`config.mk`:
```
export PLATFORM = asap7
export DESIGN_NAME = rtlola_event_player
export DESIGN_NICKNAME = d
export VERILOG_FILES = /design/src/rtl/rtlola_player_pkg.sv /design/src/rtl/rtlola_delay_timer.sv /design/src/rtl/rtlola_event_player.sv
export SDC_FILE = /design/constraint.sdc
export NUM_CORES = 1
export LEC_CHECK = 0
export BUFFER_PORTS_ARGS = -buffer_cell BUFx2_ASAP7_75t_R
export CORE_MARGIN = 1
export CORE_UTILIZATION = 37
export CORNER = TC
export CTS_CLUSTER_DIAMETER = 10
export DETAILED_ROUTE_END_ITERATION = 7
export PLACE_DENSITY = 0.63
export SLEW_MARGIN = 15
export SYNTH_ARGS = -nofsm -noshare
export SYNTH_HDL_FRONTEND = slang
export SYNTH_SLANG_ARGS = --single-unit
```
`constraint.sdc`:
```
# times in ps, capacitances in fF
create_clock -name clk -period 730 [get_ports clk]
set_clock_uncertainty 15 [all_clocks]
set_input_delay 36.5 -clock clk [delete_from_list [all_inputs] [get_ports clk]]
set_output_delay 36.5 -clock clk [all_outputs]
set_load 5 [all_outputs]
```
`src/rtl/rtlola_player_pkg.sv`:
```
// Shared types and record-layout helpers for the RTLola event player.
// A record is {delta, mask[N_IN-1:0], val[N_IN-1:0]}, with val lane 0 in the LSBs.
package rtlola_player_pkg;

  typedef enum logic [2:0] {
    IDLE  = 3'd0,
    FETCH = 3'd1,
    WAIT  = 3'd2,
    DELAY = 3'd3,
    ISSUE = 3'd4,
    TAIL  = 3'd5,
    DONE  = 3'd6
  } state_e;

  // Shortest issue-to-issue spacing the FETCH/WAIT round trip allows.
  localparam int MIN_GAP = 3;

  function automatic int val_lsb(input int data_w, input int lane);
    return lane * data_w;
  endfunction

  function automatic int mask_lsb(input int n_in, input int data_w);
    return n_in * data_w;
  endfunction

  function automatic int delta_lsb(input int n_in, input int data_w);
    return n_in * data_w + n_in;
  endfunction

  function automatic int rec_width(input int dt_w, input int n_in, input int data_w);
    return dt_w + n_in + n_in * data_w;
  endfunction

endpackage

```
`src/rtl/rtlola_delay_timer.sv`:
```
// Saturating cycle counter measuring the distance from the last reference point
// (start or issue). Flags are evaluated one cycle ahead, because the state change they trigger lands on the next cycle.
module rtlola_delay_timer #(
  parameter int DT_W = 32
) (
  input  logic            clk,
  input  logic            rst,
  input  logic            en,
  input  logic            load,
  input  logic [DT_W-1:0] delta,
  output logic            due,
  output logic            late
);

  logic [DT_W-1:0] cnt_q, cnt_d;
  logic [DT_W:0]   ahead;

  always_comb begin
    cnt_d = cnt_q;
    if (en) begin
      if (load) begin
        cnt_d = {{(DT_W-1){1'b0}}, 1'b1};
      end else if (cnt_q != {DT_W{1'b1}}) begin
        cnt_d = cnt_q + 1'b1;
      end
    end
  end

  always_ff @(posedge clk or negedge rst) begin
    if (!rst) begin
      cnt_q <= '0;
    end else begin
      cnt_q <= cnt_d;
    end
  end

  assign ahead = {1'b0, cnt_q} + {{DT_W{1'b0}}, 1'b1};
  assign due   = (ahead >= {1'b0, delta});
  assign late  = (ahead >  {1'b0, delta});

endmodule

```
`src/rtl/rtlola_event_player.sv`:
```
// Replays timestamped input events from a synchronous event memory into the
// monitor, honouring its ready signal, then signals done after a fixed tail.
module rtlola_event_player #(
  parameter int N_IN     = 2,
  parameter int DATA_W   = 64,
  parameter int DT_W     = 32,
  parameter int ADDR_W   = 8,
  parameter int TAIL_CYC = 40
) (
  input  logic                             clk,
  input  logic                             rst,
  input  logic                             en,
  input  logic                             start,
  output logic [ADDR_W-1:0]                ev_addr,
  output logic                             ev_rd,
  input  logic [DT_W+N_IN+N_IN*DATA_W-1:0] ev_rdata,
  input  logic                             mon_ready,
  output logic [N_IN*DATA_W-1:0]           in_data,
  output logic [N_IN-1:0]                  new_in,
  output logic                             busy,
  output logic                             done,
  output logic [ADDR_W:0]                  ev_count,
  output logic [DT_W-1:0]                  late_count
);

  import rtlola_player_pkg::*;

  localparam int REC_W     = rec_width(DT_W, N_IN, DATA_W);
  localparam int MASK_LSB  = mask_lsb(N_IN, DATA_W);
  localparam int DELTA_LSB = delta_lsb(N_IN, DATA_W);

  state_e                 state_q, state_d;
  logic [ADDR_W-1:0]      addr_q, addr_d;
  logic [DT_W-1:0]        delta_q, delta_d;
  logic [N_IN-1:0]        mask_q, mask_d;
  logic [N_IN*DATA_W-1:0] val_q, val_d;
  logic [ADDR_W:0]        ev_count_q, ev_count_d;
  logic [DT_W-1:0]        late_count_q, late_count_d;

  logic [DT_W-1:0]        rd_delta;
  logic [N_IN-1:0]        rd_mask;
  logic [N_IN*DATA_W-1:0] rd_val;
  logic [N_IN*DATA_W-1:0] lane_data;

  logic                   tmr_load;
  logic [DT_W-1:0]        tmr_delta;
  logic                   tmr_due;
  logic                   tmr_late;
  logic                   late_inc;

  assign rd_delta = ev_rdata[DELTA_LSB +: DT_W];
  assign rd_mask  = ev_rdata[MASK_LSB +: N_IN];
  assign rd_val   = ev_rdata[N_IN*DATA_W-1:0];

  for (genvar gi = 0; gi < N_IN; gi++) begin : g_lane
    assign lane_data[val_lsb(DATA_W, gi) +: DATA_W] =
      mask_q[gi] ? val_q[val_lsb(DATA_W, gi) +: DATA_W] : {DATA_W{1'b0}};
  end

  rtlola_delay_timer #(
    .DT_W (DT_W)
  ) u_timer (
    .clk   (clk),
    .rst   (rst),
    .en    (en),
    .load  (tmr_load),
    .delta (tmr_delta),
    .due   (tmr_due),
    .late  (tmr_late)
  );

  always_comb begin
    state_d      = state_q;
    addr_d       = addr_q;
    delta_d      = delta_q;
    mask_d       = mask_q;
    val_d        = val_q;
    ev_count_d   = ev_count_q;
    late_count_d = late_count_q;
    tmr_load     = 1'b0;
    tmr_delta    = delta_q;
    late_inc     = 1'b0;
    ev_rd        = 1'b0;
    new_in       = '0;
    in_data      = '0;

    unique case (state_q)
      IDLE, DONE: begin
        if (en && start) begin
          state_d      = FETCH;
          addr_d       = '0;
          ev_count_d   = '0;
          late_count_d = '0;
          tmr_load     = 1'b1;
        end
      end
      FETCH: begin
        ev_rd = en;
        if (en) state_d = WAIT;
      end
      WAIT: begin
        // The record is still on the bus here, so judge it directly; an
        // already-due event skips DELAY to keep the MIN_GAP spacing.
        tmr_delta = rd_delta;
        if (en) begin
          delta_d = rd_delta;
          mask_d  = rd_mask;
          val_d   = rd_val;
          if (rd_mask == '0) begin
            state_d = TAIL;
          end else if (tmr_due && mon_ready) begin
            state_d  = ISSUE;
            late_inc = tmr_late;
          end else begin
            state_d = DELAY;
          end
        end
      end
      DELAY: begin
        if (en && tmr_due && mon_ready) begin
          state_d  = ISSUE;
          late_inc = tmr_late;
        end
      end
      ISSUE: begin
        in_data = lane_data;
        if (en) begin
          new_in   = mask_q;
          tmr_load = 1'b1;
          if (ev_count_q != {(ADDR_W+1){1'b1}}) ev_count_d = ev_count_q + 1'b1;
          if (addr_q == {ADDR_W{1'b1}}) begin
            state_d = TAIL;
          end else begin
            state_d = FETCH;
            addr_d  = addr_q + 1'b1;
          end
        end
      end
      TAIL: begin
        // Tail is timed from the last issue (or from start if nothing issued).
        tmr_delta = DT_W'(TAIL_CYC);
        if (en && tmr_due) state_d = DONE;
      end
      default: state_d = IDLE;
    endcase

    if (late_inc && late_count_q != {DT_W{1'b1}}) late_count_d = late_count_q + 1'b1;
  end

  always_ff @(posedge clk or negedge rst) begin
    if (!rst) begin
      state_q      <= IDLE;
      addr_q       <= '0;
      delta_q      <= '0;
      mask_q       <= '0;
      val_q        <= '0;
      ev_count_q   <= '0;
      late_count_q <= '0;
    end else begin
      state_q      <= state_d;
      addr_q       <= addr_d;
      delta_q      <= delta_d;
      mask_q       <= mask_d;
      val_q        <= val_d;
      ev_count_q   <= ev_count_d;
      late_count_q <= late_count_d;
    end
  end

  assign ev_addr    = addr_q;
  assign busy       = (state_q == FETCH) || (state_q == WAIT) || (state_q == DELAY) ||
                      (state_q == ISSUE) || (state_q == TAIL);
  assign done       = (state_q == DONE);
  assign ev_count   = ev_count_q;
  assign late_count = late_count_q;

endmodule

```
==> flow_summary.yaml, run 1 <==
status:
  outcome: "finished, final reports clean"
timing:
  period_share_pct: 91.4
  fin_crit_ps: 667
  report.final.setup_viol: 0
  tns_ps: 0
  finalMaxSlewViolations: 0
  hold_violations: 0
  fmax_mhz: 1500
  tightest_slew_ps: 268
  rsz0062_at_grt: "no"
  relSlewSlack_pct: 16.2
clocking:
  postCtsSetupBuffers: 0
  cts_tree: "done"
  path_clk_slew_ps: 16
  clk_path_buf_depth: 3
  h-tree-depth: 1
  cts-root-buf: "BUFx8"
  clkSinkCount: 246
  insertion_delay_ps: 93
  cts_inserted_buffers: 22
  ctsHoldBuffers: 461
die:
  die_h_um: 26.2
  initial_core_util_pct: 37.3
  core-area_um2: 580
  pin_count: 349
  die_w_um: 26.2
  die-area_um2: 685
  placementRows: 89
detailed_routing:
  routed_wirelength_um: 6410
  wl_m4_um: 740
  num_vias: 20100
  route.m3.wl_um: 3310
  ant_nets: 0
  via_per_inst: 6.86
  drc_errors: 0
  drtIter0Drc: 521
  dr.pass1.iters: 4
  wl_m2_um: 2130
  wire_per_inst_um: 2.19
synthesis:
  synth_top_area_cell: "DFFASRHQNx1"
  synth_area_leaders: "DFFASRHQNx1, NOR2x1, AO21x1"
  ys_warn_count: 1
  syn_inst: 1564
  yosys.area.top_type_share_pct: 43.2
  synth_most_common_cell: "NOR2x1"
  ys_seq_area_share_pct: 43.2
  synthArstFlopShare_pct: 100
  yosys-top-cells-count: "NOR2x1, DFFASRHQNx1, AO21x1"
  ys_ff_latch: 246
  synth_area_um2: 216
  syn_area_per_cell_um2: 0.138
  synthFlopType: "DFFASRHQNx1"
  yosysUniqueCellTypes: 44
final_layout:
  nets: 2906
  drive_gt1_share_pct: 45.0
  diodes: 0
  post-route-util_pct: 53.4
  area_growth_pct: 43.2
  fillers: 2722
pwr:
  p_sw_share_pct: 40.4
  p_per_area_nw_per_um2: 7740
  p_seq_share_pct: 30.7
  vdd_drop_max_uv: 2470
  pwr-share-clk_pct: 17.8
  p_switching_mw: 0.968
  p_leak_nw: 235
  intPower_mw: 1.43
  combPwrFrac_pct: 51.5
grt:
  grt_usage_pct: 10.3
  grt_first_pass_wirelength_um: 9170
  grt_max_degree: 140
  grt_pass1_vias: 17900
  gr-total-overflow: 0
place:
  portBuffers: 348
  dp_hpwl_um: 4090
  routabilityCongestion: 0.592
flow_run:
  maxCapViolations: 0
worst_hold_path:
  hp-class: "in -> reg"
worst_setup_path:
  worstSetupPathType: "reg -> reg"
  crit_arrival_ps: 724
  crit_required_ps: 787
  startpoint_type: "flop"
  crit_path_end_kind: "flop"
  cp_max_fo: 31
power groups by stage:
stage | combinational [mW] | clock, mW | sequential (mW)
6_report | 1.23 | 0.426 | 0.736
5_1_grt | 1.28 | 0.443 | 0.745
3_5_place_dp | 1.00 | 0 | 0.736
4_1_cts | 1.18 | 0.430 | 0.732
3_3_place_gp | 0.994 | 0 | 0.736
2_1_floorplan | 0.874 | 0 | 0.711
area by class of cell:
class | count | area (um2) | area share, %
Multi-Input combinational cell | 1097 | 110 | 35.5
Inverter | 114 | 4.99 | 1.61
Sequential cell | 246 | 93.3 | 30.1
Tap cell | 178 | 5.19 | 1.68
Clock inverter | 15 | 3.12 | 1.01
Timing Repair Buffer | 1011 | 75.2 | 24.3
Clock buffer | 24 | 7.12 | 2.30
Tie cell | 246 | 10.8 | 3.48
through the flow:
step / cell area (um2) / power (mW) / hold slack, ps / std cells / setup slack, ps
after global placement: 253 / 1.73 / 29.6 / 2258 / 78.1
after global routing: 310 / 2.47 / 0.0150 / 2931 / 46.5
final: 310 / 2.40 / 4.09 / 2931 / 63.0
after floorplan: 227 / 1.59 / 0.337 / 1809 / 126
after detailed placement: 253 / 1.74 / 24.4 / 2258 / 70.0
after CTS: 297 / 2.35 / -50.9 / 2758 / 69.7
cell families (layout without fill, tap and decap cells):
group | count (synthesis) | after routing | share of synthesized area [%]
compound gates | 417 | 417 | 21.1
xor+xnor | 29 | 29 | 2.16
fa+ha+maj | 4 | 4 | 0.277
buf+inv | 220 | 1164 | 5.98
flops | 246 | 246 | 43.2
other cells | 1 | 246 | 0.0202
simple gates | 647 | 647 | 27.4
sequential cells by signal (all words and copies together), names as in the netlist:
register,count
ev_count,9
val_q,128
delta_q,32
mask_q,2
late_count,32
ev_addr,8
u_timer.cnt_q,32
state_q,3
routing by layer:
metal / global-route usage [%] / part of all wire, % / vias up
M7: 0 / 0 / -
M6: 0 / 0 / 0
M5: 2.26 / 3.7 / 2
M4: 3.88 / 12 / 276
M3: 21.6 / 52 / 1417
M2: 22.4 / 33 / 11000
M1: - / - / 7449
path summary, 6_finish.rpt:
| path | startpoint | slack, ps | cells past startpoint | to |
|---|---|---|---|---|
| min in group asynchronous | rst | 13 | 6 | ev_count[2] |
| max in group asynchronous | rst | 562 | 7 | val_q[54] |
| worst min-delay path | ev_rdata[131] | 4 | 5 | delta_q[1] |
| worst min register to register | u_timer.cnt_q[26] | 45 | 1 | u_timer.cnt_q[26] |
| worst max-delay path | late_count[0] | 63 | 12 | late_count[21] |
| worst max register to register | late_count[0] | 63 | 12 | late_count[21] |
critical path, cell delays in order, from the launching register on:
cell and delay, ps:
DFFASRHQNx1 73, OR4x1 60, OR4x1 55, OR5x1 66
OR3x1 47, OR3x1 46, OR4x1 50, OR2x2 37
OR3x1 34, OA211x2 52, AOI21x1 19, BUFx3 47
AO221x1 41
cell usage in the layout, fill, tap and decap left out, drive strengths merged, types with 5 or more instances in the layout:
cell type / count
TIEHI: 246
AOI21: 9
BUF: 1035
NAND2: 39
AND5: 5
AO21: 232
AOI22: 6
AO221: 28
XOR2: 7
OA211: 17
AND2: 47
OR4: 29
AO31: 5
OR3: 61
OA21: 40
OR5: 11
OA31: 13
AO32: 14
AOI221: 7
AND3: 45
OAI21: 29
AND4: 28
NOR2: 338
DFFASRHQN: 246
OR2: 28
INV: 124
XNOR2: 22
CKINVDC: 5
NOR3: 13
(Power assumes the default switching activity.)
==> run 2: changes to the inputs <==
Settings changed: CELL_PAD_IN_SITES_DETAIL_PLACEMENT set to 2, CELL_PAD_IN_SITES_GLOBAL_PLACEMENT set to 2, PLACE_DENSITY 0.63 to 0.87.
==> run 2 against run 1 <==
Routed wire length rose by 59%; register-to-register slack lost 49 ps; combinational power up 7%; clock power increased by 2%; the flow now finishes with violations (negative hold slack); final area fell by 1.9%; sequential power rose by 4.6%; sequential cell count unchanged; largest power group unchanged; critical path depth stayed put.
==> flow_summary.yaml, run 2 (same netlist as run 1, synthesis figures left out) <==
worst_setup_path:
  startpoint_type: "flop"
  worstSetupPathType: "reg -> reg"
  crit_path_end_kind: "flop"
  crit_required_ps: 787
  cp_max_fo: 31
  crit_arrival_ps: 773
detailed_routing:
  drtIter0Drc: 610
  drc_errors: 0
  wire_per_inst_um: 3.59
  via_per_inst: 7.82
  routed_wirelength_um: 10200
  ant_nets: 0
  dr.pass1.iters: 5
  num_vias: 22300
status:
  outcome: "complete, but fails checks"
  violations: "negative hold slack"
final_layout:
  diodes: 0
  nets: 2821
  drive_gt1_share_pct: 43.2
  fillers: 4071
  largest_reg_flops: 128
  top_register: "val_q"
  mostFrequentLayoutCells: "BUFx2, NOR2x1, DFFASRHQNx1, TIEHIx1, AO21x1"
  stdcell_area_um2: 304
  final_common_cell: "BUFx2"
  area_growth_pct: 40.5
clocking:
  clkSinkCount: 246
  insertion_delay_ps: 93
  postCtsSetupBuffers: 0
  clk_path_buf_depth: 3
  ctsHoldBuffers: 463
  cts-root-buf: "BUFx8"
  path_clk_slew_ps: 23
  h-tree-depth: 1
  cts_tree: "done"
  cts_inserted_buffers: 22
pwr:
  combPwrFrac_pct: 52.2
  p_seq_share_pct: 30.5
  pwr-share-clk_pct: 17.3
  p_switching_mw: 1.10
  vdd_drop_max_uv: 2440
  intPower_mw: 1.43
  p_leak_nw: 229
  p_per_area_nw_per_um2: 8310
  p_sw_share_pct: 43.5
place:
  routabilityCongestion: 0.603
  place_area_um2: 253
  dp_hpwl_um: 4770
  portBuffers: 348
die:
  pin_count: 349
  initial_core_util_pct: 37.3
  die_h_um: 26.2
  placementRows: 89
  die-area_um2: 685
  core-area_um2: 580
  die_w_um: 26.2
worst_hold_path:
  hp-class: "in -> async"
timing:
  finalMaxSlewViolations: 0
  hold_violations: 2
  period_share_pct: 98.1
  report.final.setup_viol: 0
  fmax_mhz: 1400
  fin_hold_ws_ps: -3.38
  rsz0062_at_grt: "no"
  tightest_slew_ps: 237
  fin_crit_ps: 716
  relSlewSlack_pct: 26.1
  tns_ps: 0
grt:
  grt_max_degree: 97
  grt_usage_pct: 15.7
  grt_pass1_vias: 20000
  grt_first_pass_wirelength_um: 13000
  gr-total-overflow: 0
flow_run:
  maxCapViolations: 0
==> run 2: cell count changes in the layout (fill, tap and decap cells not counted), sizes merged <==
| cell | change |
|---|---|
| BUF | -84 |
| CKINVDC | +3 |
| INV | -3 |
==> run 2: final cells by class <==
| type | instances | area, um2 | share of cell area, % |
|---|---|---|---|
| Multi-Input combinational cell | 1097 | 110 | 36.2 |
| Sequential cell | 246 | 93.3 | 30.7 |
| Timing Repair Buffer | 926 | 68.8 | 22.6 |
| Tie cell | 246 | 10.8 | 3.54 |
| Clock buffer | 25 | 7.29 | 2.40 |
| Tap cell | 178 | 5.19 | 1.71 |
| Inverter | 114 | 4.99 | 1.64 |
| Clock inverter | 15 | 3.57 | 1.18 |
==> run 2: critical path: stages, from the launching register on <==
cell and delay, ps:
DFFASRHQNx1 78, OR4x1 64, OR4x1 58, OR5x1 68, OR3x1 49, OR3x1 50
OR4x1 52, OR2x2 38, OR3x1 36, OA211x2 59, AOI21x1 20, BUFx3 46
AO221x1 47
==> run 2: through the flow <==
stage | setup slack (ps) | hold WS (ps) | utilization, % | cells | power [mW]
after floorplan | 126 | 0.337 | - | 1809 | 1.59
after global placement | 76.7 | 44.0 | 43.6 | 2264 | 1.73
after CTS | 57.0 | -50.8 | 51.4 | 2767 | 2.37
final | 14.1 | -3.38 | 52.4 | 2847 | 2.53
after detailed placement | 57.5 | 44.4 | 43.6 | 2264 | 1.76
after global routing | 10.2 | -4.06 | 52.4 | 2847 | 2.57
==> run 2: power by group through the flow <==
stage,logic (mW),clock network (mW),registers (mW)
floorplan,0.874,0,0.711
global placement,1.00,0,0.732
detailed placement,1.02,0,0.737
CTS,1.21,0.429,0.733
global route,1.35,0.446,0.772
finish,1.32,0.436,0.770
==> run 2: path summary, 6_finish.rpt <==
path                                        start           endpoint  slack, ps  depth (start not counted)
max in group asynchronous                     rst          val_q[43]        620                          5
min in group clk                     ev_rdata[84]          val_q[84]          1                          5
worst min register to register  u_timer.cnt_q[26]  u_timer.cnt_q[26]         46                          1
worst min-delay path                          rst          val_q[73]         -3                          5
worst max-delay path                late_count[0]      late_count[6]         14                         12
worst max register to register      late_count[0]      late_count[6]         14                         12
==> run 2: layer usage <==
metal  GRT usage [%]  up-vias  wire length (um)
M7            0.0165        -                 9
M6                 0        2                 0
M5              3.67        2               441
M4              6.24      330              1350
M3              34.3     2115              5220
M2              32.0    12500              3210
M1                 -     7279                 -
==> run 3: changes to the inputs <==
Settings changed: CTS_BUF_LIST set to BUFx4_ASAP7_75t_R, GPL_ROUTABILITY_DRIVEN set to 1.
==> run 3 against run 2 <==
The run ends with negative setup slack unresolved; sequential cell count unchanged; final area increased by 1.8%; fmax decreased by 2.0%; setup slack got worse by 15 ps; utilization increased by 0.97 points; clock-buffer cell count increased by 33; sequential power increased by 2%; routed wire length increased by 15%.
==> flow_summary.yaml, run 3 (same netlist as run 1, synthesis figures left out) <==
status:
  outcome: "complete, but fails checks"
  violations: "negative setup slack"
worst_setup_path:
  cp_max_fo: 31
  crit_path_end_kind: "flop"
  startpoint_type: "flop"
  reg2reg_to: "late_count[15]"
  r2r_setup_slack_ps: -0.8
  r2r-start: "late_count[0]"
  crit_required_ps: 802
  reg2reg_depth: 12
  crit_arrival_ps: 802
  worstSetupPathType: "reg -> reg"
die:
  placementRows: 89
  core-area_um2: 580
  die-area_um2: 685
  pin_count: 349
  initial_core_util_pct: 37.3
  die_w_um: 26.2
  die_h_um: 26.2
grt:
  grt_usage_pct: 16.3
  grt_first_pass_wirelength_um: 13400
  grt_pass1_vias: 20400
  gr-total-overflow: 0
  grt_max_degree: 97
timing:
  period_share_pct: 100
  relSlewSlack_pct: 21.2
  hold_violations: 0
  report.final.setup_viol: 2
  finalMaxSlewViolations: 0
  worst_slack_ps: -0.772
  tightest_slew_ps: 252
  fin_crit_ps: 731
  fmax_mhz: 1370
place:
  place_area_um2: 253
  pre_cts_ws_ps: 57.5
  portBuffers: 348
  routabilityCongestion: 0.603
  dp_hpwl_um: 4770
final_layout:
  top_register: "val_q"
  largest_reg_flops: 128
  area_growth_pct: 43.1
  mostFrequentLayoutCells: "BUFx2, NOR2x1, DFFASRHQNx1, TIEHIx1, AO21x1"
  fillers: 4171
  diodes: 0
  final_common_cell: "BUFx2"
  nets: 2972
  stdcell_area_um2: 309
  drive_gt1_share_pct: 46.6
detailed_routing:
  ant_nets: 0
  drc_errors: 0
  routed_wirelength_um: 11800
  route.m3.wl_um: 5760
  wl_m2_um: 3430
  num_vias: 24400
  wire_per_inst_um: 3.90
  wl_m4_um: 1930
  via_per_inst: 8.10
  drtIter0Drc: 822
  dr.pass1.iters: 4
clocking:
  h-tree-depth: 2
  path_clk_slew_ps: 23
  clk_path_buf_depth: 3
  clkSinkCount: 246
  ctsHoldBuffers: 470
  cts_inserted_buffers: 47
  insertion_delay_ps: 106
  cts_tree: "done"
  postCtsSetupBuffers: 0
  cts-root-buf: "BUFx4"
pwr:
  vdd_drop_max_uv: 2000
  pwr-share-clk_pct: 13.8
  combPwrFrac_pct: 54.9
  p_seq_share_pct: 31.3
  intPower_mw: 1.36
  p_leak_nw: 232
  p_per_area_nw_per_um2: 8080
  p_switching_mw: 1.14
  p_sw_share_pct: 45.8
flow_run:
  maxCapViolations: 0
worst_hold_path:
  worstHoldStart: "ev_rdata[122]"
  holdPathEnd: "val_q[122]"
  hp-class: "in -> reg"
  hold_depth: 6
## run 3: worst max-delay path by stage
stage                  start              to  slack [ps]
2_1_floorplan  late_count[0]   late_count[9]         126
3_3_place_gp   late_count[0]  late_count[10]          77
3_5_place_dp   late_count[0]  late_count[14]          57
4_1_cts        late_count[0]  late_count[30]          56
5_1_grt        late_count[0]  late_count[17]          -3
6_report       late_count[0]  late_count[15]        -0.8
## run 3: routing by layer
layer / track usage [%] / vias to the layer above / part of all wire [%]
M7: 0.206 / - / 0.017
M1: - / 7598 / -
M3: 34.8 / 2919 / 49
M5: 4.33 / 28 / 5.1
M6: 0.157 / 2 / 0.29
M2: 33.0 / 13400 / 29
M4: 7.45 / 467 / 16
## run 3: cell type report
class	instances	area [um2]	area share, %
clock buffer	58	5.92	1.91
clock inverter	23	1.37	0.443
inverter	114	4.99	1.61
multi-input combinational	1097	110	35.5
sequential	246	93.3	30.1
tap	178	5.19	1.68
tie	246	10.8	3.48
timing repair buffer	1052	78.0	25.2
## run 3: through the flow
step / cells / hold slack (ps) / util (%) / power, mW / TNS [ps]
3_3_place_gp: 2264 / 44.0 / 43.6 / 1.73 / 0
5_1_grt: 3014 / -0.633 / 53.3 / 2.53 / -6.85
6_report: 3014 / 3.91 / 53.3 / 2.50 / -1.02
2_1_floorplan: 1809 / 0.337 / - / 1.59 / 0
3_5_place_dp: 2264 / 44.4 / 43.6 / 1.76 / 0
4_1_cts: 2815 / -61.2 / 50.8 / 2.26 / 0
## run 3: critical path, cell delays in order, from the launching register on
cell and delay (ps):
DFFASRHQNx1 79, OR4x1 65, OR4x1 60, OR5x1 68
OR3x1 49, OR3x1 50, OR4x1 57, OR2x2 42
OR3x1 38, OA211x2 60, AOI21x1 22, BUFx3 48
AO32x1 46
## run 3: power by group through the flow
stage                     clock, mW  sequential (mW)  combinational (mW)
final                         0.344            0.783                1.37
after detailed placement          0            0.737                1.02
after global placement            0            0.732                1.00
after floorplan                   0            0.711               0.874
after CTS                     0.316            0.731                1.21
after global routing          0.351            0.782                1.40
